Note: the PDK is modified. The flow below ran on IHP SG13G2 with a modified .lib file, in which the cells' delays, pin capacitances and power were randomly rescaled. The results are therefore not those of the original IHP SG13G2. The other PDK files (.lef, .gds, wire RC) are unchanged.

File: src/rtl/i2s_tx_framer.sv
// i2s_tx_framer: serialises stereo sample pairs into a Philips I2S stream.
//
// One pending-pair register decouples the input handshake from frame timing.
// At each frame boundary (load tick) the pending pair moves into the frame
// shift register. If nothing is pending, the frame underruns and a fill pair
// is transmitted instead.
//
// Build option:
//   I2S_TX_UNDERRUN_HOLD_EN - when defined, an underrun frame repeats the last
//                             loaded pair (zero after reset); otherwise an
//                             underrun frame carries an all-zero pair.
//
// Parameters:
//   WORD_SIZE   - bit slots per channel
//   SAMPLE_SIZE - MSB-aligned sample width, at most WORD_SIZE-1
//
// Ports:
//   clk         - system clock, twice the BCK rate
//   rst         - synchronous, active-high reset
//   s_valid     - stereo pair offered
//   s_ready     - pair accepted when s_valid & s_ready at a rising clk edge
//   s_left      - signed left sample
//   s_right     - signed right sample
//   bck         - I2S bit clock, clk/2
//   lrck        - word select, 0 = left, 1 = right
//   sdata       - serial data, MSB first, one slot after each lrck edge
//   frame_start - one-clk pulse when a frame loads
//   underrun    - one-clk pulse when a frame loads with no pending pair
module i2s_tx_framer #(
  parameter int unsigned WORD_SIZE   = 32,
  parameter int unsigned SAMPLE_SIZE = 24
) (
  input  logic                   clk,
  input  logic                   rst,
  input  logic                   s_valid,
  output logic                   s_ready,
  input  logic [SAMPLE_SIZE-1:0] s_left,
  input  logic [SAMPLE_SIZE-1:0] s_right,
  output logic                   bck,
  output logic                   lrck,
  output logic                   sdata,
  output logic                   frame_start,
  output logic                   underrun
);

  localparam int unsigned Slots = 2 * WORD_SIZE;
  localparam int unsigned CntW  = $clog2(Slots);
  // The shift register covers slots 1..Slots-1; slot 0 is always a zero.
  localparam int unsigned SrW   = Slots - 1;

  localparam logic [CntW-1:0] LastSlot = CntW'(Slots - 1);
  localparam logic [CntW-1:0] WordSlot = CntW'(WORD_SIZE);

  logic                   phase_q;
  logic [CntW-1:0]        bit_cnt_q;
  logic                   lrck_q;
  logic                   sdata_q;
  logic                   frame_start_q;
  logic                   underrun_q;
  logic                   pend_full_q;
  logic [SAMPLE_SIZE-1:0] pend_l_q;
  logic [SAMPLE_SIZE-1:0] pend_r_q;
  logic [SrW-1:0]         shift_q;
`ifdef I2S_TX_UNDERRUN_HOLD_EN
  logic [SAMPLE_SIZE-1:0] last_l_q;
  logic [SAMPLE_SIZE-1:0] last_r_q;
`endif

  logic                   fall_tick;
  logic                   load_tick;
  logic                   accept;
  logic [CntW-1:0]        cnt_next;
  logic [SAMPLE_SIZE-1:0] fill_l;
  logic [SAMPLE_SIZE-1:0] fill_r;
  logic [SAMPLE_SIZE-1:0] load_l;
  logic [SAMPLE_SIZE-1:0] load_r;
  logic [SrW-1:0]         frame_bits;

  always_comb begin
    // phase_q high means this edge takes bck from 1 to 0.
    fall_tick = phase_q;
    cnt_next  = (bit_cnt_q == LastSlot) ? '0 : bit_cnt_q + 1'b1;
    load_tick = fall_tick & (bit_cnt_q == LastSlot);
    accept    = s_valid & ~pend_full_q;
`ifdef I2S_TX_UNDERRUN_HOLD_EN
    fill_l = last_l_q;
    fill_r = last_r_q;
`else
    fill_l = '0;
    fill_r = '0;
`endif
    load_l = pend_full_q ? pend_l_q : fill_l;
    load_r = pend_full_q ? pend_r_q : fill_r;
    // Left lands in slots 1..SAMPLE_SIZE, right in WORD_SIZE+1..WORD_SIZE+SAMPLE_SIZE;
    // bit SrW-1 is transmitted in slot 1.
    frame_bits = (SrW'(load_l) << (SrW - SAMPLE_SIZE))
               | (SrW'(load_r) << (WORD_SIZE - 1 - SAMPLE_SIZE));
  end

  always_ff @(posedge clk) begin
    if (rst) begin
      phase_q       <= 1'b0;
      bit_cnt_q     <= LastSlot;
      lrck_q        <= 1'b1;
      sdata_q       <= 1'b0;
      frame_start_q <= 1'b0;
      underrun_q    <= 1'b0;
      pend_full_q   <= 1'b0;
      pend_l_q      <= '0;
      pend_r_q      <= '0;
      shift_q       <= '0;
`ifdef I2S_TX_UNDERRUN_HOLD_EN
      last_l_q      <= '0;
      last_r_q      <= '0;
`endif
    end else begin
      phase_q       <= ~phase_q;
      frame_start_q <= 1'b0;
      underrun_q    <= 1'b0;
      if (fall_tick) begin
        bit_cnt_q <= cnt_next;
        lrck_q    <= (cnt_next >= WordSlot);
        if (load_tick) begin
          sdata_q       <= 1'b0;
          shift_q       <= frame_bits;
          frame_start_q <= 1'b1;
          underrun_q    <= ~pend_full_q;
          pend_full_q   <= 1'b0;
`ifdef I2S_TX_UNDERRUN_HOLD_EN
          last_l_q      <= load_l;
          last_r_q      <= load_r;
`endif
        end else begin
          sdata_q <= shift_q[SrW-1];
          shift_q <= {shift_q[SrW-2:0], 1'b0};
        end
      end
      // A handshake on an underrun load tick becomes pending for the next frame;
      // this later assignment overrides the clear above.
      if (accept) begin
        pend_l_q    <= s_left;
        pend_r_q    <= s_right;
        pend_full_q <= 1'b1;
      end
    end
  end

  assign s_ready     = ~pend_full_q;
  assign bck         = phase_q;
  assign lrck        = lrck_q;
  assign sdata       = sdata_q;
  assign frame_start = frame_start_q;
  assign underrun    = underrun_q;

endmodule

File: config.mk
export PLATFORM = ihp-sg13g2
export DESIGN_NAME = i2s_tx_framer
export DESIGN_NICKNAME = d
export VERILOG_FILES = /design/src/rtl/i2s_tx_framer.sv
export SDC_FILE = /design/constraint.sdc
export NUM_CORES = 1
export LEC_CHECK = 0
export BUFFER_PORTS_ARGS = -buffer_cell sg13g2_buf_2
export CAP_MARGIN = 15
export CELL_PAD_IN_SITES_DETAIL_PLACEMENT = 0
export CELL_PAD_IN_SITES_GLOBAL_PLACEMENT = 1
export CORE_AREA = 24 24 259 145
export CTS_BUF_LIST = sg13g2_buf_8
export CTS_CLUSTER_DIAMETER = 150
export CTS_CLUSTER_SIZE = 4
export DETAILED_ROUTE_END_ITERATION = 12
export DIE_AREA = 0 0 283 169
export LIB_FILES = /design/modified/sg13g2_stdcell_typ_1p20V_25C.lib
export PLACE_DENSITY_LB_ADDON = 0.1
export SYNTH_ARGS = -nofsm -noshare
export SYNTH_HDL_FRONTEND = slang
export SYNTH_SLANG_ARGS = --single-unit
File: constraint.sdc
create_clock -name clk -period 0.8 [get_ports clk]
set_input_delay 0.08 -clock clk [delete_from_list [all_inputs] [get_ports clk]]
set_output_delay 0.08 -clock clk [all_outputs]
set_load 0.02 [all_outputs]
File: ihp-sg13g2_excerpts/config.mk
# Excerpt of ihp-sg13g2/config.mk
# A value set with ?= is a default, which the design's own settings replace.
export DONT_USE_CELLS += \
sg13g2_lgcp_1 \
sg13g2_sighold \
sg13g2_slgcp_1 \
sg13g2_dfrbp_2
export IO_PLACER_V ?= Metal2
export IO_PLACER_H ?= Metal3
export CORE_MARGIN ?= 17.5
export PLACE_DENSITY ?= 0.65
export MIN_ROUTING_LAYER    ?= Metal2
export MAX_ROUTING_LAYER    ?= Metal5
File: ihp-sg13g2_excerpts/tech.lef
# Excerpt of ihp-sg13g2/lef/sg13g2_tech.lef
LAYER Metal2
  TYPE ROUTING ;
  DIRECTION VERTICAL ;
  PITCH 0.48 ;
  WIDTH 0.20 ;
END Metal2
LAYER Metal3
  TYPE ROUTING ;
  DIRECTION HORIZONTAL ;
  PITCH 0.42 ;
  WIDTH 0.20 ;
END Metal3
LAYER Metal4
  TYPE ROUTING ;
  DIRECTION VERTICAL ;
  PITCH 0.48 ;
  WIDTH 0.20 ;
END Metal4
LAYER Metal5
  TYPE ROUTING ;
  DIRECTION HORIZONTAL ;
  PITCH 0.42 ;
  WIDTH 0.20 ;
END Metal5
# Excerpt of ihp-sg13g2/lef/sg13g2_stdcell.lef
SITE CoreSite
  CLASS CORE ;
  SIZE 0.48 BY 3.78 ;
END CoreSite
File: ihp-sg13g2_excerpts/setRC.tcl
# Excerpt of ihp-sg13g2/setRC.tcl
# Resistance in kohm and capacitance in pF, per um of wire. Final timing uses extracted values instead.
set_layer_rc -layer Metal2 -resistance 2.53519E-03 -capacitance 1.69121E-04
set_layer_rc -layer Metal3 -resistance 1.54329E-03 -capacitance 1.82832E-04
set_layer_rc -layer Metal4 -resistance 6.31424E-04 -capacitance 1.66454E-04
set_layer_rc -layer Metal5 -resistance 6.84051E-04 -capacitance 8.57431E-05
set_wire_rc -signal -resistance 2.07259E-03 -capacitance 1.73072E-04
set_wire_rc -clock -resistance 2.48603E-03 -capacitance 1.44812E-04
File: ihp-sg13g2_excerpts/modified/cells.lib
/* Modified .lib (not the original IHP SG13G2 values) */
/* Excerpt of the modified library that the flow read. It holds, for a selection of cell families,
   the type with the most total area after synthesis of run 1. It also covers part of the worst
   setup path after layout of run 1. Delay tables are given for some arcs of that path, cut to the
   rows and columns near its slews and loads. Further tables are examples, with their first few
   index points only. Other cells, attributes and tables are omitted. */
/* /design/modified/sg13g2_stdcell_typ_1p20V_25C.lib (modified) */
library (sg13g2_stdcell_typ_1p20V_25C) {
  delay_model : table_lookup;
  capacitive_load_unit (1,pf);
  leakage_power_unit : "1pW";
  time_unit : "1ns";
  voltage_unit : "1V";
  nom_voltage : 1.2;
  power_lut_template (POWER_7x7ds1) {
    variable_1 : input_transition_time;
    variable_2 : total_output_net_capacitance;
  }
  lu_table_template (TIMING_DELAY_7x7ds1) {
    variable_1 : input_net_transition;
    variable_2 : total_output_net_capacitance;
  }
  power_lut_template (passive_POWER_7x1ds1) {
    variable_1 : input_transition_time;
  }
  cell (sg13g2_a21oi_1) {
    area : 9.072;
    cell_leakage_power : 198.045;
    pin (Y) {
      direction : "output";
      function : "!((A1*A2)+B1)";
      timing () {
        related_pin : "A1";
        timing_sense : negative_unate;
        timing_type : combinational;
        cell_fall (TIMING_DELAY_7x7ds1) {
          index_1 ("0.0186, 0.0966, 0.174");
          index_2 ("0.001, 0.0234");
          values ( \
            "0.0438308, 0.149047", \
            "0.0761822, 0.195679", \
            "0.0964216, 0.236692" \
          );
        }
      }
      internal_power () {
        related_pin : "B1";
        rise_power (POWER_7x7ds1) {
          index_1 ("0.0186, 0.0966");
          index_2 ("0.001, 0.0234, 0.039");
          values ( \
            "0.00169768, 0.0020364, 0.00200516", \
            "0.00165268, 0.00184801, 0.00188437" \
          );
        }
      }
    }
    pin (A1) {
      direction : "input";
      capacitance : 0.00367698;
    }
    pin (A2) {
      direction : "input";
      capacitance : 0.00372038;
    }
    pin (B1) {
      direction : "input";
      capacitance : 0.00351151;
    }
  }
  cell (sg13g2_and2_1) {
    area : 9.072;
    cell_leakage_power : 255.955;
    pin (X) {
      direction : "output";
      function : "(A*B)";
    }
    pin (A) {
      direction : "input";
      capacitance : 0.00343246;
    }
    pin (B) {
      direction : "input";
      capacitance : 0.00342376;
    }
  }
  cell (sg13g2_and3_2) {
    area : 12.7008;
    pin (X) {
      direction : "output";
      function : "(A*B*C)";
      timing () {
        related_pin : "A";
        timing_sense : positive_unate;
        timing_type : combinational;
        cell_rise (TIMING_DELAY_7x7ds1) {
          index_1 ("0.0186, 0.0966, 0.174");
          index_2 ("0.001, 0.0468, 0.078");
          values ( \
            "0.109818, 0.196626, 0.241484", \
            "0.143752, 0.231214, 0.275747", \
            "0.170666, 0.25966, 0.304324" \
          );
        }
      }
    }
    pin (A) {
      direction : "input";
      capacitance : 0.00344852;
    }
    pin (B) {
      direction : "input";
      capacitance : 0.00340735;
    }
    pin (C) {
      direction : "input";
      capacitance : 0.00341258;
    }
  }
  cell (sg13g2_buf_2) {
    area : 9.072;
    cell_leakage_power : 464.755;
    pin (X) {
      direction : "output";
      function : "A";
    }
    pin (A) {
      direction : "input";
      capacitance : 0.00405985;
    }
  }
  cell (sg13g2_buf_4) {
    area : 14.5152;
    pin (X) {
      direction : "output";
      function : "A";
      timing () {
        related_pin : "A";
        timing_sense : positive_unate;
        timing_type : combinational;
        cell_rise (TIMING_DELAY_7x7ds1) {
          index_1 ("0.0186, 0.0966, 0.174");
          index_2 ("0.001, 0.0936");
          values ( \
            "0.0602333, 0.124501", \
            "0.0956777, 0.160951", \
            "0.120759, 0.188134" \
          );
        }
      }
    }
    pin (A) {
      direction : "input";
      capacitance : 0.00573833;
    }
  }
  cell (sg13g2_buf_8) {
    area : 23.5872;
    pin (X) {
      direction : "output";
      function : "A";
      timing () {
        related_pin : "A";
        timing_sense : positive_unate;
        timing_type : combinational;
        cell_rise (TIMING_DELAY_7x7ds1) {
          index_1 ("0.0186, 0.0966, 0.174");
          index_2 ("0.001, 0.1872");
          values ( \
            "0.0474898, 0.109404", \
            "0.0796267, 0.142541", \
            "0.100535, 0.165118" \
          );
        }
      }
    }
    pin (A) {
      direction : "input";
      capacitance : 0.013277;
    }
  }
  cell (sg13g2_dfrbpq_1) {
    area : 48.9888;
    cell_leakage_power : 1337.55;
    pin (Q) {
      direction : "output";
      function : "IQ";
    }
    pin (CLK) {
      direction : "input";
      capacitance : 0.00365598;
      internal_power () {
        rise_power (passive_POWER_7x1ds1) {
          index_1 ("0.0186, 0.0966");
          values ( \
            "0.00762229, 0.00735574" \
          );
        }
      }
    }
    pin (D) {
      direction : "input";
      capacitance : 0.0018739;
    }
    pin (RESET_B) {
      direction : "input";
      capacitance : 0.00671439;
    }
    ff (IQ,IQN) {
      clear : "RESET_B'";
      clocked_on : "CLK";
      next_state : "D";
    }
  }
  cell (sg13g2_dfrbpq_2) {
    area : 50.8032;
    pin (Q) {
      direction : "output";
      function : "IQ";
      timing () {
        related_pin : "CLK";
        timing_sense : non_unate;
        timing_type : rising_edge;
        cell_rise (TIMING_DELAY_7x7ds1) {
          index_1 ("0.0186, 0.0966");
          index_2 ("0.0468, 0.078, 0.1296");
          values ( \
            "0.174649, 0.206447, 0.258721", \
            "0.202053, 0.233827, 0.286169" \
          );
        }
      }
    }
    pin (CLK) {
      direction : "input";
      capacitance : 0.00366836;
    }
    pin (D) {
      direction : "input";
      capacitance : 0.00187873;
    }
    pin (RESET_B) {
      direction : "input";
      capacitance : 0.00677255;
    }
    ff (IQ,IQN) {
      clear : "RESET_B'";
      clocked_on : "CLK";
      next_state : "D";
    }
  }
  cell (sg13g2_inv_1) {
    area : 5.4432;
    cell_leakage_power : 90.7246;
    pin (Y) {
      direction : "output";
      function : "!(A)";
      timing () {
        related_pin : "A";
        timing_sense : negative_unate;
        timing_type : combinational;
        cell_rise (TIMING_DELAY_7x7ds1) {
          index_1 ("0.0186, 0.0966, 0.174");
          index_2 ("0.001, 0.0234");
          values ( \
            "0.0230325, 0.0950845", \
            "0.0446134, 0.142664", \
            "0.0553944, 0.180354" \
          );
        }
      }
    }
    pin (A) {
      direction : "input";
      capacitance : 0.00410045;
    }
  }
  cell (sg13g2_nand2_1) {
    area : 7.2576;
    cell_leakage_power : 126.743;
    pin (Y) {
      direction : "output";
      function : "!(A*B)";
      timing () {
        related_pin : "A";
        timing_sense : negative_unate;
        timing_type : combinational;
        cell_rise (TIMING_DELAY_7x7ds1) {
          index_1 ("0.0186, 0.0966, 0.174");
          index_2 ("0.001, 0.0234");
          values ( \
            "0.0184016, 0.0703568", \
            "0.0354015, 0.104906", \
            "0.0438852, 0.132279" \
          );
        }
      }
      internal_power () {
        related_pin : "B";
        rise_power (POWER_7x7ds1) {
          index_1 ("0.0186, 0.0966");
          index_2 ("0.001, 0.0234");
          values ( \
            "0.00172634, 0.00185691", \
            "0.00159133, 0.00173643" \
          );
        }
      }
    }
    pin (A) {
      direction : "input";
      capacitance : 0.00346312;
    }
    pin (B) {
      direction : "input";
      capacitance : 0.00357374;
    }
  }
  cell (sg13g2_nor4_1) {
    area : 10.8864;
    cell_leakage_power : 188.55;
    pin (Y) {
      direction : "output";
      function : "!(A+B+C+D)";
      timing () {
        related_pin : "A";
        timing_sense : negative_unate;
        timing_type : combinational;
        cell_rise (TIMING_DELAY_7x7ds1) {
          index_1 ("0.0186, 0.0966");
          index_2 ("0.001, 0.0234");
          values ( \
            "0.0706807, 0.233387", \
            "0.0861082, 0.249291" \
          );
        }
      }
    }
    pin (A) {
      direction : "input";
      capacitance : 0.00403211;
    }
    pin (B) {
      direction : "input";
      capacitance : 0.00405405;
    }
    pin (C) {
      direction : "input";
      capacitance : 0.00401265;
    }
    pin (D) {
      direction : "input";
      capacitance : 0.003824;
    }
  }
  cell (sg13g2_o21ai_1) {
    area : 9.072;
    cell_leakage_power : 191.226;
    pin (Y) {
      direction : "output";
      function : "!((A1+A2)*B1)";
      timing () {
        related_pin : "A1";
        timing_sense : negative_unate;
        timing_type : combinational;
        cell_rise (TIMING_DELAY_7x7ds1) {
          index_1 ("0.0186, 0.0966, 0.174");
          index_2 ("0.001, 0.0234, 0.039");
          values ( \
            "0.0447838, 0.14983, 0.221759", \
            "0.0638834, 0.171541, 0.24366", \
            "0.0763023, 0.190123, 0.262505" \
          );
        }
      }
    }
    pin (A1) {
      direction : "input";
      capacitance : 0.00441673;
    }
    pin (A2) {
      direction : "input";
      capacitance : 0.00437619;
    }
    pin (B1) {
      direction : "input";
      capacitance : 0.00420462;
    }
  }
  cell (sg13g2_or3_1) {
    area : 12.7008;
    cell_leakage_power : 193.858;
    pin (X) {
      direction : "output";
      function : "(A+B+C)";
      timing () {
        related_pin : "C";
        timing_sense : positive_unate;
        timing_type : combinational;
        cell_fall (TIMING_DELAY_7x7ds1) {
          index_1 ("0.0186, 0.0966");
          index_2 ("0.001, 0.0234, 0.039");
          values ( \
            "0.078848, 0.131152, 0.158038", \
            "0.0989135, 0.151673, 0.178347" \
          );
        }
      }
    }
    pin (A) {
      direction : "input";
      capacitance : 0.00383946;
    }
    pin (B) {
      direction : "input";
      capacitance : 0.00374089;
    }
    pin (C) {
      direction : "input";
      capacitance : 0.00355656;
    }
  }
  cell (sg13g2_tiehi) {
    area : 7.2576;
    cell_leakage_power : 136.455;
    pin (L_HI) {
      direction : "output";
      function : "1";
    }
  }
  cell (sg13g2_xnor2_1) {
    area : 14.5152;
    cell_leakage_power : 288.255;
    pin (Y) {
      direction : "output";
      function : "!(A^B)";
      timing () {
        related_pin : "A";
        timing_sense : non_unate;
        timing_type : combinational;
        cell_rise (TIMING_DELAY_7x7ds1) {
          index_1 ("0.0186, 0.0966, 0.174");
          index_2 ("0.001, 0.0234");
          values ( \
            "0.0456927, 0.156589", \
            "0.0688278, 0.18361", \
            "0.0831996, 0.206948" \
          );
        }
      }
    }
    pin (A) {
      direction : "input";
      capacitance : 0.00640884;
    }
    pin (B) {
      direction : "input";
      capacitance : 0.00580067;
    }
  }
}
The following results are with the modified .lib, not the original.
; Yosys cells after proc, flatten, opt, wreduce, memory -nomap -nowiden
; Cells that the tools add are included.
[totals]
ff_bits = 123
wordCells = 33
inputBits = 51
[op_classes]
bitwise = 6
n_lt_le_gt_ge = 1
mux = 9
n_reduce_logical = 5
eq_ne = 1
addsub = 1
[op_table]
columns = operator, n
row1 = $mux 63, 1
row2 = $or 63x31->63, 1
row3 = $mux 24, 2
row4 = $add 6x1->6 const B, 1
row5 = $eq 6x6->1 const B, 1
row6 = $ge 6x6->1 const B, 1
row7 = $mux 6, 1
row8 = $mux 1, 5
row9 = $reduce_bool 2->1, 2
row10 = $not 1->1, 3
row11 = $reduce_or 3->1, 1
row12 = $and 1x1->1, 2
row13 = $reduce_and 2->1, 1
row14 = $reduce_or 2->1, 1

; Logic depth before layout (Yosys ltp)
; Gate-level depths: netlist of run 1.
[logic_depth]
ltp_word = 5
depth_mapped = 7

; Worst setup path before layout of run 1
; No wires, ideal clock.
[synth_path]
kind = register -> register
startpoint = reg phase_q, in the netlist bck
endpoint = reg bit_cnt_q[4]
setup_ns = 0.088
n_path_buf = 3
arrival_ns = 0.799
stages_incl_launch_ff = 7
synth_period_minus_slack_ns = 0.887
slack_ns = -0.087
cell_sequence = dfrbpq_1 -> buf_8 -> and3_2 -> buf_8 -> buf_8 -> nand4_1 -> a21o_1
[synth_lines]
columns = item, line_no
row1 = from (decl), 54  ; logic phase_q;
row2 = from (signal assigned), 117  ; phase_q <= ~phase_q;
row3 = to (signal assigned), 103  ; bit_cnt_q <= LastSlot;
row4 = to (signal assigned), 121  ; bit_cnt_q <= cnt_next;
row5 = to (decl), 55  ; logic [CntW-1:0] bit_cnt_q;

; Worst setup path after layout of run 1
[layout_path]
startpoint = reg phase_q, in the netlist bck
endpoint = reg shift_q[52]
[layout_via]
elab_chain_len = 2
[layout_lines]
columns = item, line_no
row1 = $and 1x1->1, 83  ; load_tick = fall_tick & (bit_cnt_q == LastSlot);
row2 = $mux 63, 123  ; if (load_tick) begin
row3 = to (signal assigned), 125  ; shift_q <= frame_bits;
row4 = to (signal assigned), 135  ; shift_q <= {shift_q[SrW-2:0], 1'b0};
row5 = to (decl), 63  ; logic [SrW-1:0] shift_q;
; Several ways; a longest one is shown, not always the timed one.
; A chain may end at the register's enable or synchronous reset.

; Use of the excerpt's cells after synthesis of run 1
[synth_cell_usage]
columns = cell, n, total_area_um2
row1 = dfrbpq_1, 115, 5633.7
row2 = a21oi_1, 108, 979.8
row3 = nand2_1, 98, 711.2
row4 = or3_1, 47, 596.9
row5 = and2_1, 57, 517.1
row6 = nor4_1, 47, 511.7
row7 = inv_1, 51, 277.6
row8 = buf_2, 30, 272.2
row9 = buf_8, 5, 117.9
row10 = o21ai_1, 12, 108.9
row11 = buf_4, 2, 29.0
row12 = xnor2_1, 2, 29.0
row13 = and3_2, 1, 12.7
row14 = tiehi, 1, 7.3
row15 = types not in the excerpt (10), 103, 1068.7
row16 = all cells, 679, 10873.7

; Slew, load and delay along the final worst setup path of run 1
; With extracted wires. A load is pins plus wire; the timer also models wire resistance, so a delay can differ from the table's value at that load.
[layout_launch]
kind = register -> register
launch_clock_arrival_ns = 0.2793
[layout_arcs]
columns = cell, arc, edge_in_out, input_wire_delay_ns, input_slew_ns, load_cap_pF, arc_delay_ns
row1 = dfrbpq_2, CLK->Q, rise->rise, 0.0000, 0.0210, 0.0489, 0.1771
row2 = and3_2, A->X, rise->rise, 0.0010, 0.0776, 0.0268, 0.1846
row3 = buf_4, A->X, rise->rise, 0.0001, 0.0771, 0.0710, 0.1345
row4 = buf_8, A->X, rise->rise, 0.0028, 0.0733, 0.0531, 0.0872
row5 = a21oi_1, A1->Y, rise->fall, 0.0010, 0.0342, 0.0051, 0.0702
row6 = or3_1, C->X, fall->fall, 0.0000, 0.0566, 0.0039, 0.0954
[layout_path_end]
arrival_ns = 1.0332
t_required_ns = 1.0010
slack_ns = -0.0322

The following results are with the modified .lib, not the original.
==> run metrics, run 1 <==
outcome finished with violations; violated checks fanout limit, setup timing; busiest layer in global routing Metal2; DR iter-0 viols around 170; worst reg2reg setup slack -0.03 ns; sum of routed wire length over all layers roughly 22,000 um; worst-skew pair later-pin latency around 0.28 ns; maximum number of pins on one net before global-route repair 17; number of warnings reported in the yosys synthesis log 1; static power due to leakage around 1900 nW; GP Congestion ~0.46; Metal3 capacity usage during global routing 0.1044; total via count after detailed routing 5,197; Die Outline Area ~48,000 um^2; netlist area before placement 10,870 um^2; Final Slew Violations 0; clock-pin slew reported for the worst setup and hold paths after clock tree synthesis around 0.020 ns; highest cell delay on the worst timing path 0.18 ns; timing startpoint of the critical path bck; Congestion Overflow GR 0; Fin Clk Skew ~0.0061 ns; worst slew margin relative to its limit 0.9253; post-synthesis cell type count 24; path type of the worst min-delay path input pin to register; total track usage 0.06159; Metal4 usage 0; synth cell count leaders sg13g2_dfrbpq_1, sg13g2_a21oi_1, sg13g2_nand2_1; cell chain of the critical path and3_2 > buf_4 > buf_8 > a21oi_1 > or3_1; max cap viols 0; hold path endpoint bit_cnt_q[4]; post-detailed-route count of antenna-violating nets 0; critical-path cell with the highest stage delay sg13g2_dfrbpq_2; Placed Area 13,120 um^2; combined buffer and inverter count along the critical path 2; count of filler cells inserted in the layout approximately 1,500; layout cell share with drive strength beyond 1 0.2398; num ports 57; worst hold slack 0.03260 ns; Layout Cell Area excl Fill 16,010 um^2; Synth-to-Final Area Change 47.24%; min setup slack post-route -0.03221 ns; fmax about 1200 MHz; endpoint of the most critical register-to-register path shift_q[52]; CP top delay family simple AND/OR/NAND/NOR gates; fraction of the mapped netlist area in compound gates 0.1025; worst-margin pin slew roughly 0.19 ns; overall die height about 170 um; Max clock buf depth 3; xor and xnor fraction of the mapped netlist area 0.002670; Data arrival, critical path 1.03 ns; nets@finish between 1,000 and 1,500; Hold Crit Start rst; global routing Metal2 resource utilization 0.1464; effective utilization at floorplan 0.3953; Levels on crit path 5; pins over their fanout limit 1; Antenna diodes 0; Horiz. Die Dim about 280 um; share of synthesized area occupied by flip-flops and latches 0.5181; clock tree from TritonCTS done; total power density per cell area about 840 nW/um^2; total of endpoints with negative setup slack in the final report 35; Remaining DRCs 0; number of instances in the synthesized netlist slightly below 700; global-route wire length before repair about 36,000 um; period utilisation layout 1.040; IO Port Bufs 56; via density per instance roughly 5.0; largest fanout on the critical path 8; maximum VDD drop around 12 mV; leading register cell type out of synthesis sg13g2_dfrbpq_1; per-cell routed wire length approximately 21 um; post-synthesis share of cell area spent on and, or, nand and nor gates 0.2913; synthesis-stage register bit count 115; startpoint kind of the worst setup timing path register; largest family of logic cells by synthesized area simple AND/OR/NAND/NOR gates; placeable core region 27,500 um^2; total clock sinks around 120; depth of the worst register-to-register path 5; post-synthesis area per instance 16.01 um^2; count of TritonRoute iterations in the first routing pass 4; number of endpoints with negative hold slack in the final report 0; setup tns final -0.4809 ns; top post-synthesis cells by area sg13g2_dfrbpq_1, sg13g2_a21oi_1, sg13g2_nand2_1; number of H-tree branching levels 5; area of the multi-input gates roughly 4700 um^2; HPWL after DPL approximately 16,000 um; clock root buffer sg13g2_buf_8; tap cell instance count 0; multiplexer fraction of the synthesized cell area 0; RSZ-0062 raised after global routing true; worst reg2reg path startpoint bck; antenna violations before repair 0; required time of the critical path 1.00 ns; register area between 5000 and 6000 um^2; post-layout min period between 0.8 and 0.9 ns; largest area contributor in the synthesized netlist sg13g2_dfrbpq_1; most repeated cell in the gate-level netlist after synthesis sg13g2_dfrbpq_1; number of buffers created by CTS between 40 and 50; sort of element at the end of the critical path register; Synth top area share 0.5181; category of the critical setup timing path register to register; cell depth of the worst min-delay path 2; cell row count 31; vias in the first global route approximately 5,700
where the power goes:
| part | total [W] | switching, W | internal, W |
|---|---|---|---|
| clock network | 0.00563 | 0.00277 | 0.00286 |
| logic | 0.00227 | 0.00141 | 0.000856 |
| registers | 0.00562 | 0.0000842 | 0.00554 |
| total | 0.0135 | 0.00427 | 0.00925 |
per-stage QoR:
step | cells | util | power, W | worst slack [ns]
5_1_grt | 1030 | 0.5821 | 0.01418 | -0.08502
4_1_cts | 1020 | 0.5607 | 0.01336 | -0.03252
2_1_floorplan | 793 | - | 0.006627 | -0.01183
3_5_place_dp | 906 | 0.4771 | 0.007344 | -0.06858
3_3_place_gp | 906 | 0.4771 | 0.007330 | -0.04749
6_report | 1030 | 0.5821 | 0.01352 | -0.03221
per-layer routing:
metal	vias up	routed length, um
Metal1	2957	-
Metal3	25	9886
Metal2	2215	12060
Metal5	-	0
Metal4	0	119
final cells by class:
cell class,count,share of cell area
sequential,115,0.3526
multi-input combinational,444,0.2948
timing repair buffer,243,0.2066
clock buffer,49,0.07219
tie,115,0.05213
inverter,51,0.01734
clock inverter,13,0.004420
sequential cells by signal, summed over array words and instances, names as in the netlist:
register and count:
sdata 1, pend_full_q 1, bit_cnt_q 6, bck 1
pend_r_q 24, frame_start 1, underrun 1, shift_q 56
pend_l_q 24
worst max path at each step:
stage                   endpoint  slack (ns)
finish               shift_q[52]       -0.03
global route         shift_q[29]       -0.09
CTS                   shift_q[8]       -0.03
detailed placement   shift_q[23]       -0.07
global placement     shift_q[20]       -0.05
floorplan           bit_cnt_q[4]       -0.01
timing repair:
item                                   in CTS  in global routing
hold buffers                               48                  0
setup buffers                               4                 10
setup endpoints to repair                  62                 81
endpoints found under the hold margin      48                  0
pin swaps                                   5                 18
gates resized for setup                    36                 57
cell families (layout without fill, tap and decap cells):
group	Yosys count	after routing
buf+inv	119	356
xor+xnor	2	2
other cells	1	115
simple gates	320	320
compound gates	122	122
flops	115	115
cell usage in the layout, fill, tap and decap left out, drive strengths merged:
master       netlist  layout
nand3b            48      48
nand2b            12      12
and4               1       1
nand2             98      98
nand4              4       4
and2              57      57
a21o               2       2
dlygate4sd3        0      48
nor2b              1       1
nor2               2       2
tiehi              1     115
and3               1       1
or3               47      47
xnor2              2       2
nand3              1       1
dfrbpq           115     115
inv               51      64
nor3               1       1
a21oi            108     108
nor4              47      47
o21ai             12      12
buf               68     244
No activity file was read; power rests on OpenSTA's default activity.
==> run 2, diff against run 1 <==
--- a/config.mk
+++ b/config.mk
@@ -17,6 +17,7 @@
 export DIE_AREA = 0 0 283 169
 export LIB_FILES = /design/modified/sg13g2_stdcell_typ_1p20V_25C.lib
 export PLACE_DENSITY_LB_ADDON = 0.1
+export RECOVER_POWER = 25
 export SYNTH_ARGS = -nofsm -noshare
 export SYNTH_HDL_FRONTEND = slang
 export SYNTH_SLANG_ARGS = --single-unit
The following results are with the modified .lib, not the original.
==> run metrics, run 2 (synthesized netlist as in run 1, its figures left out) <==
IO Port Bufs 56 (unchanged); worst reg2reg path startpoint bck; maximum VDD drop 12.42 mV (about the same); DR iter-0 viols 163 (-5.2%); highest cell delay on the worst timing path 0.18 ns (about the same); maximum number of pins on one net before global-route repair 17 (unchanged); effective utilization at floorplan 0.3953 (unchanged); min setup slack post-route -0.02990 ns (+0.002316 ns); worst reg2reg setup slack -0.03 ns (about the same); max cap viols 0 (unchanged); Die Outline Area 47,830 um^2 (unchanged); worst slew margin relative to its limit 0.9253 (unchanged); Layout Cell Area excl Fill 15,990 um^2 (-0.12%); number of flip-flops under the largest register name 56 (unchanged); required time of the critical path 1.00 ns (about the same); cell total after placement 906 (unchanged); Antenna diodes 0 (unchanged); clock root buffer sg13g2_buf_8; Congestion Overflow GR 0 (unchanged); critical-path cell with the highest stage delay sg13g2_dfrbpq_2; endpoint of the most critical register-to-register path shift_q[53]; global-route wire length before repair 35,580 um (unchanged); violated checks fanout limit, setup timing; nets@finish 1,070 (unchanged); most common library cell in the layout ignoring fill and taps sg13g2_tiehi; total of endpoints with negative setup slack in the final report 40 (+14%); count of TritonRoute iterations in the first routing pass 4 (unchanged); depth of the worst register-to-register path 5 (unchanged); layout cell share with drive strength beyond 1 0.2330 (-0.006796); Metal4 routed wirelength 166 um (+39%); total via count after detailed routing 5,201 (+0.077%); total power density per cell area 845.0 nW/um^2 (about the same); most used cells in the layout excluding fill and tap cells sg13g2_tiehi, sg13g2_dfrbpq_1, sg13g2_nand2_1; largest fanout on the critical path 8 (unchanged); per-cell routed wire length 21.43 um (about the same); Synth-to-Final Area Change 47.05%; tap cell instance count 0 (unchanged); Placed Area 13,120 um^2 (unchanged); Metal2 wire length 12,030 um (-0.29%); register with the most flip-flops shift_q; worst-skew pair later-pin latency 0.28 ns (about the same); total track usage 0.06159 (unchanged); HPWL after DPL 15,910 um (unchanged); number of H-tree branching levels 5 (unchanged); startpoint kind of the worst setup timing path register; via density per instance 5.050 (about the same); Remaining DRCs 0 (unchanged); timing startpoint of the critical path bck; Critical path destination shift_q[53]; RSZ-0062 raised after global routing true; Horiz. Die Dim 283 um (unchanged); placeable core region 27,500 um^2 (unchanged); pins over their fanout limit 1 (unchanged); leading registers by flop count shift_q: 56 flops, pend_l_q: 24 flops, pend_r_q: 24 flops; count of filler cells inserted in the layout 1,525 (+0.26%); path type of the worst min-delay path input pin to register; overall die height 169 um (unchanged); outcome finished with violations; period utilisation layout 1.037 (-0.002895); sum of routed wire length over all layers 22,070 um (about the same); sort of element at the end of the critical path register; GP Congestion 0.4637 (unchanged); worst-margin pin slew 0.1873 ns (-0.0000002384 ns); antenna violations before repair 0 (unchanged); post-layout min period 0.8299 ns (-0.002316 ns); post-detailed-route count of antenna-violating nets 0 (unchanged); category of the critical setup timing path register to register; fmax 1205 MHz (+0.28%); number of endpoints with negative hold slack in the final report 0 (unchanged); vias in the first global route 5,694 (unchanged); setup tns final -0.5340 ns (-0.05319 ns); Fin Clk Skew 0.006125 ns (+0.00007344 ns); Final Slew Violations 0 (unchanged); post-route insts no fill 1,030 (unchanged); total clock sinks 115 (unchanged); num ports 57 (unchanged); WL Metal3 9880 um (about the same); Data arrival, critical path 1.03 ns (about the same); clock tree from TritonCTS done; clock-pin slew reported for the worst setup and hold paths after clock tree synthesis 0.02 ns (about the same); number of buffers created by CTS 49 (unchanged); static power due to leakage 1948 nW (about the same); cell row count 31 (unchanged); cell chain of the critical path and3_2 > buf_4 > buf_8 > a21oi_1 > or3_1; Max clock buf depth 3 (unchanged)
==> run 2: final cells by class <==
| class | count | area [um^2] | area share |
|---|---|---|---|
| timing repair buffer | 243 | 3302 | 0.2065 |
| tie | 115 | 834.6 | 0.05220 |
| sequential | 115 | 5643 | 0.3529 |
| multi-input combinational | 444 | 4707 | 0.2943 |
| clock inverter | 13 | 70.76 | 0.004425 |
| clock buffer | 49 | 1156 | 0.07228 |
| inverter | 51 | 277.6 | 0.01736 |
==> run 2: worst min path at each step <==
| stage | slack [ns] | cells past startpoint | end | startpoint |
|---|---|---|---|---|
| 2_1_floorplan | 0.18 | 2 | pend_r_q[10] | s_right[10] |
| 3_3_place_gp | 0.23 | 3 | pend_l_q[1] | s_left[1] |
| 3_5_place_dp | 0.24 | 3 | pend_l_q[3] | s_left[3] |
| 4_1_cts | 0.01 | 2 | bit_cnt_q[4] | rst |
| 5_1_grt | 0.01 | 2 | bit_cnt_q[4] | rst |
| 6_report | 0.03 | 2 | bit_cnt_q[4] | rst |
==> run 2: worst max-delay path: cells and delay by family, from the launching register on <==
family / cells / cell delay (ns)
compound gates: 1 / 0.07
simple gates: 2 / 0.28
buf+inv: 2 / 0.22
flops: 1 / 0.18
==> run 2: stage by stage <==
stage / hold slack (ns) / util / total power, W / setup WS [ns]
after detailed placement: 0.2358 / 0.4771 / 0.007344 / -0.06858
after global placement: 0.2329 / 0.4771 / 0.007330 / -0.04749
after CTS: 0.01315 / 0.5607 / 0.01336 / -0.03252
after floorplan: 0.1770 / - / 0.006627 / -0.01183
after global routing: 0.01490 / 0.5814 / 0.01417 / -0.08502
final: 0.02839 / 0.5814 / 0.01351 / -0.02990
==> run 2: repair_timing <==
item,CTS,global route
gates cloned,0,0
endpoints found under the setup margin,62,81
endpoints found under the hold margin,48,0
hold buffers,48,0
pin swaps,5,18
setup buffers,4,10
resized for setup,36,57
==> run 2: routing by layer <==
layer   vias up  share of wire  GRT usage
Metal1     2957              -          -
Metal2     2219           0.54     0.1464
Metal3       25           0.45     0.1044
Metal4        0         0.0075          0
Metal5        -              0          0
==> run 2: report_power, final <==
| group | total [W] | internal [W] | switching [W] |
|---|---|---|---|
| combinational | 0.00226 | 0.000853 | 0.00141 |
| sequential | 0.00562 | 0.00554 | 0.0000832 |
| clock | 0.00563 | 0.00286 | 0.00277 |
| total | 0.0135 | 0.00925 | 0.00426 |
==> run 3, diff against run 2 <==
--- a/config.mk
+++ b/config.mk
@@ -15,6 +15,7 @@
 export CTS_CLUSTER_SIZE = 4
 export DETAILED_ROUTE_END_ITERATION = 12
 export DIE_AREA = 0 0 283 169
+export GPL_TIMING_DRIVEN = 0
 export LIB_FILES = /design/modified/sg13g2_stdcell_typ_1p20V_25C.lib
 export PLACE_DENSITY_LB_ADDON = 0.1
 export RECOVER_POWER = 25
The following results are with the modified .lib, not the original.
==> run metrics, run 3 (synthesized netlist as in run 1, its figures left out) <==
antenna violations before repair 0 (unchanged); switching portion of total power 0.3250 (+0.009471); fraction of the core area covered by cells at the end of the flow 0.6325 (+0.05112); violated checks fanout limit, setup timing; most common library cell in the layout ignoring fill and taps sg13g2_tiehi; period utilisation layout 1.135 (+0.09725); max cap viols 0 (unchanged); Congestion Overflow GR 0 (unchanged); RSZ-0062 raised after global routing true; number of buffers created by CTS 49 (unchanged); overall die height 169 um (unchanged); category of the critical setup timing path register to register; Horiz. Die Dim 283 um (unchanged); maximum VDD drop 11.09 mV (-11%); Synth-to-Final Area Change 59.99%; maximum number of pins on one net before global-route repair 17 (unchanged); min setup slack post-route -0.1077 ns (-0.07780 ns); per-cell routed wire length 24.60 um (+15%); Metal3 capacity usage during global routing 0.1216 (+0.01718); busiest layer in global routing Metal2; sequential cell fraction of total power 0.398 (-0.018); outcome finished with violations; global routing Metal2 resource utilization 0.1666 (+0.02013); sum of routed wire length over all layers 25,850 um (+17%); Final Slew Violations 0 (unchanged); total via count after detailed routing 5,554 (+6.8%); GP Congestion 0.4630 (-0.15%); total power density per cell area 811.8 nW/um^2 (-3.9%); DR iter-0 viols 260 (+60%); leading registers by flop count shift_q: 56 flops, pend_l_q: 24 flops, pend_r_q: 24 flops; Placed Area 12,700 um^2 (-3.2%); Antenna diodes 0 (unchanged); most used cells in the layout excluding fill and tap cells sg13g2_tiehi, sg13g2_dfrbpq_1, sg13g2_buf_8; total track usage 0.07086 (+0.009265); number of H-tree branching levels 5 (unchanged); pins over their fanout limit 1 (unchanged); placeable core region 27,500 um^2 (unchanged); global-route wire length before repair 39,950 um (+12%); startpoint kind of the worst setup timing path register; vias in the first global route 5,988 (+5.2%); Die Outline Area 47,830 um^2 (unchanged); clock root buffer sg13g2_buf_8; Metal4 usage 0 (unchanged); path type of the worst min-delay path input pin to register; Switch Pwr 0.004590 W (+7.7%); Layout Cell Area excl Fill 17,400 um^2 (+8.8%); effective utilization at floorplan 0.3953 (unchanged); clock tree from TritonCTS done; clock-pin slew reported for the worst setup and hold paths after clock tree synthesis 0.02 ns (about the same); worst-skew pair later-pin latency 0.29 ns (about the same); total clock sinks 115 (unchanged); Fin Clk Skew 0.005829 ns (-0.0002967 ns); worst-margin pin slew 0.1623 ns (-0.02498 ns); register with the most flip-flops shift_q; worst hold slack 0.03765 ns (+0.009264 ns); largest fanout on the critical path 8 (unchanged); clock share of power 0.398 (-0.018); count of filler cells inserted in the layout 1,392 (-8.7%); count of TritonRoute iterations in the first routing pass 4 (unchanged); setup tns final -4.474 ns (-3.940 ns); total of endpoints with negative setup slack in the final report 69 (+73%); sort of element at the end of the critical path register; share of total power in combinational logic 0.204 (+0.036); cell row count 31 (unchanged); fmax 1102 MHz (-8.6%); P_int 0.009532 W (+3.1%); nets@finish 1,091 (+2.0%); required time of the critical path 1.00 ns (about the same); HPWL after DPL 18,080 um (+14%); number of endpoints with negative hold slack in the final report 0 (unchanged); static power due to leakage 1842 nW (-5.5%); tap cell instance count 0 (unchanged); worst slew margin relative to its limit 0.9353 (+0.009963); post-detailed-route count of antenna-violating nets 0 (unchanged); number of flip-flops under the largest register name 56 (unchanged); IO Port Bufs 56 (unchanged); Max clock buf depth 3 (unchanged); via density per instance 5.284 (+4.7%); num ports 57 (unchanged); post-layout min period 0.9077 ns (+0.07780 ns); Data arrival, critical path 1.11 ns (+0.08 ns); layout cell share with drive strength beyond 1 0.3283 (+0.09525); Remaining DRCs 0 (unchanged)
## run 3: final timing paths
path | startpoint | to | slack, ns | depth (start not counted)
setup / recovery | bit_cnt_q[3] | shift_q[29] | -0.11 | 7
hold / removal | rst | bck | 0.04 | 3
setup reg to reg | bit_cnt_q[3] | shift_q[29] | -0.11 | 7
hold reg to reg | pend_r_q[10] | pend_r_q[10] | 0.24 | 2
## run 3: power by group through the flow
stage | clock network (W) | registers [W] | logic [W]
detailed placement | 0 | 0.00567 | 0.00156
global route | 0.00604 | 0.00564 | 0.00307
global placement | 0 | 0.00566 | 0.00141
finish | 0.00562 | 0.00563 | 0.00288
CTS | 0.00569 | 0.00563 | 0.00255
floorplan | 0 | 0.00565 | 0.000980
## run 3: routing by layer
| layer | wire length (um) | up-vias |
|---|---|---|
| Metal1 | - | 3012 |
| Metal2 | 13860 | 2476 |
| Metal3 | 11570 | 64 |
| Metal4 | 420 | 2 |
| Metal5 | 4 | - |
## run 3: stage by stage
stage / instances / total power [W] / setup slack, ns
after global routing: 1051 / 0.01476 / -0.1531
after detailed placement: 911 / 0.007226 / -0.6113
after CTS: 1039 / 0.01388 / -0.1017
final: 1051 / 0.01412 / -0.1077
after floorplan: 793 / 0.006627 / -0.01183
after global placement: 849 / 0.007074 / -0.1909
## run 3: final cells by class
cell class | instances | area [um^2] | area share
plain buffers | 62 | 1074 | 0.06174
multi-input cells | 444 | 5120 | 0.2943
inverters | 51 | 277.6 | 0.01596
clock inverters | 13 | 70.76 | 0.004068
flip-flops and latches | 115 | 5645 | 0.3245
tie cells | 115 | 834.6 | 0.04798
clock buffers | 49 | 1156 | 0.06644
repair buffers | 202 | 3219 | 0.1850
## run 3: repair_timing
action,in CTS,in global routing
endpoints found under the hold margin,48,0
setup endpoints to repair,113,111
setup buffers,23,13
hold buffers,48,0
gates resized for setup,248,97
pin swaps,36,49
## run 3: critical path: stages, from the launching register on
cell and delay, ns:
sg13g2_dfrbpq_2 0.15, sg13g2_nand4_1 0.10, sg13g2_buf_2 0.11, sg13g2_buf_4 0.08, sg13g2_buf_1 0.12, sg13g2_buf_8 0.11
sg13g2_nor4_2 0.09, sg13g2_or3_1 0.07
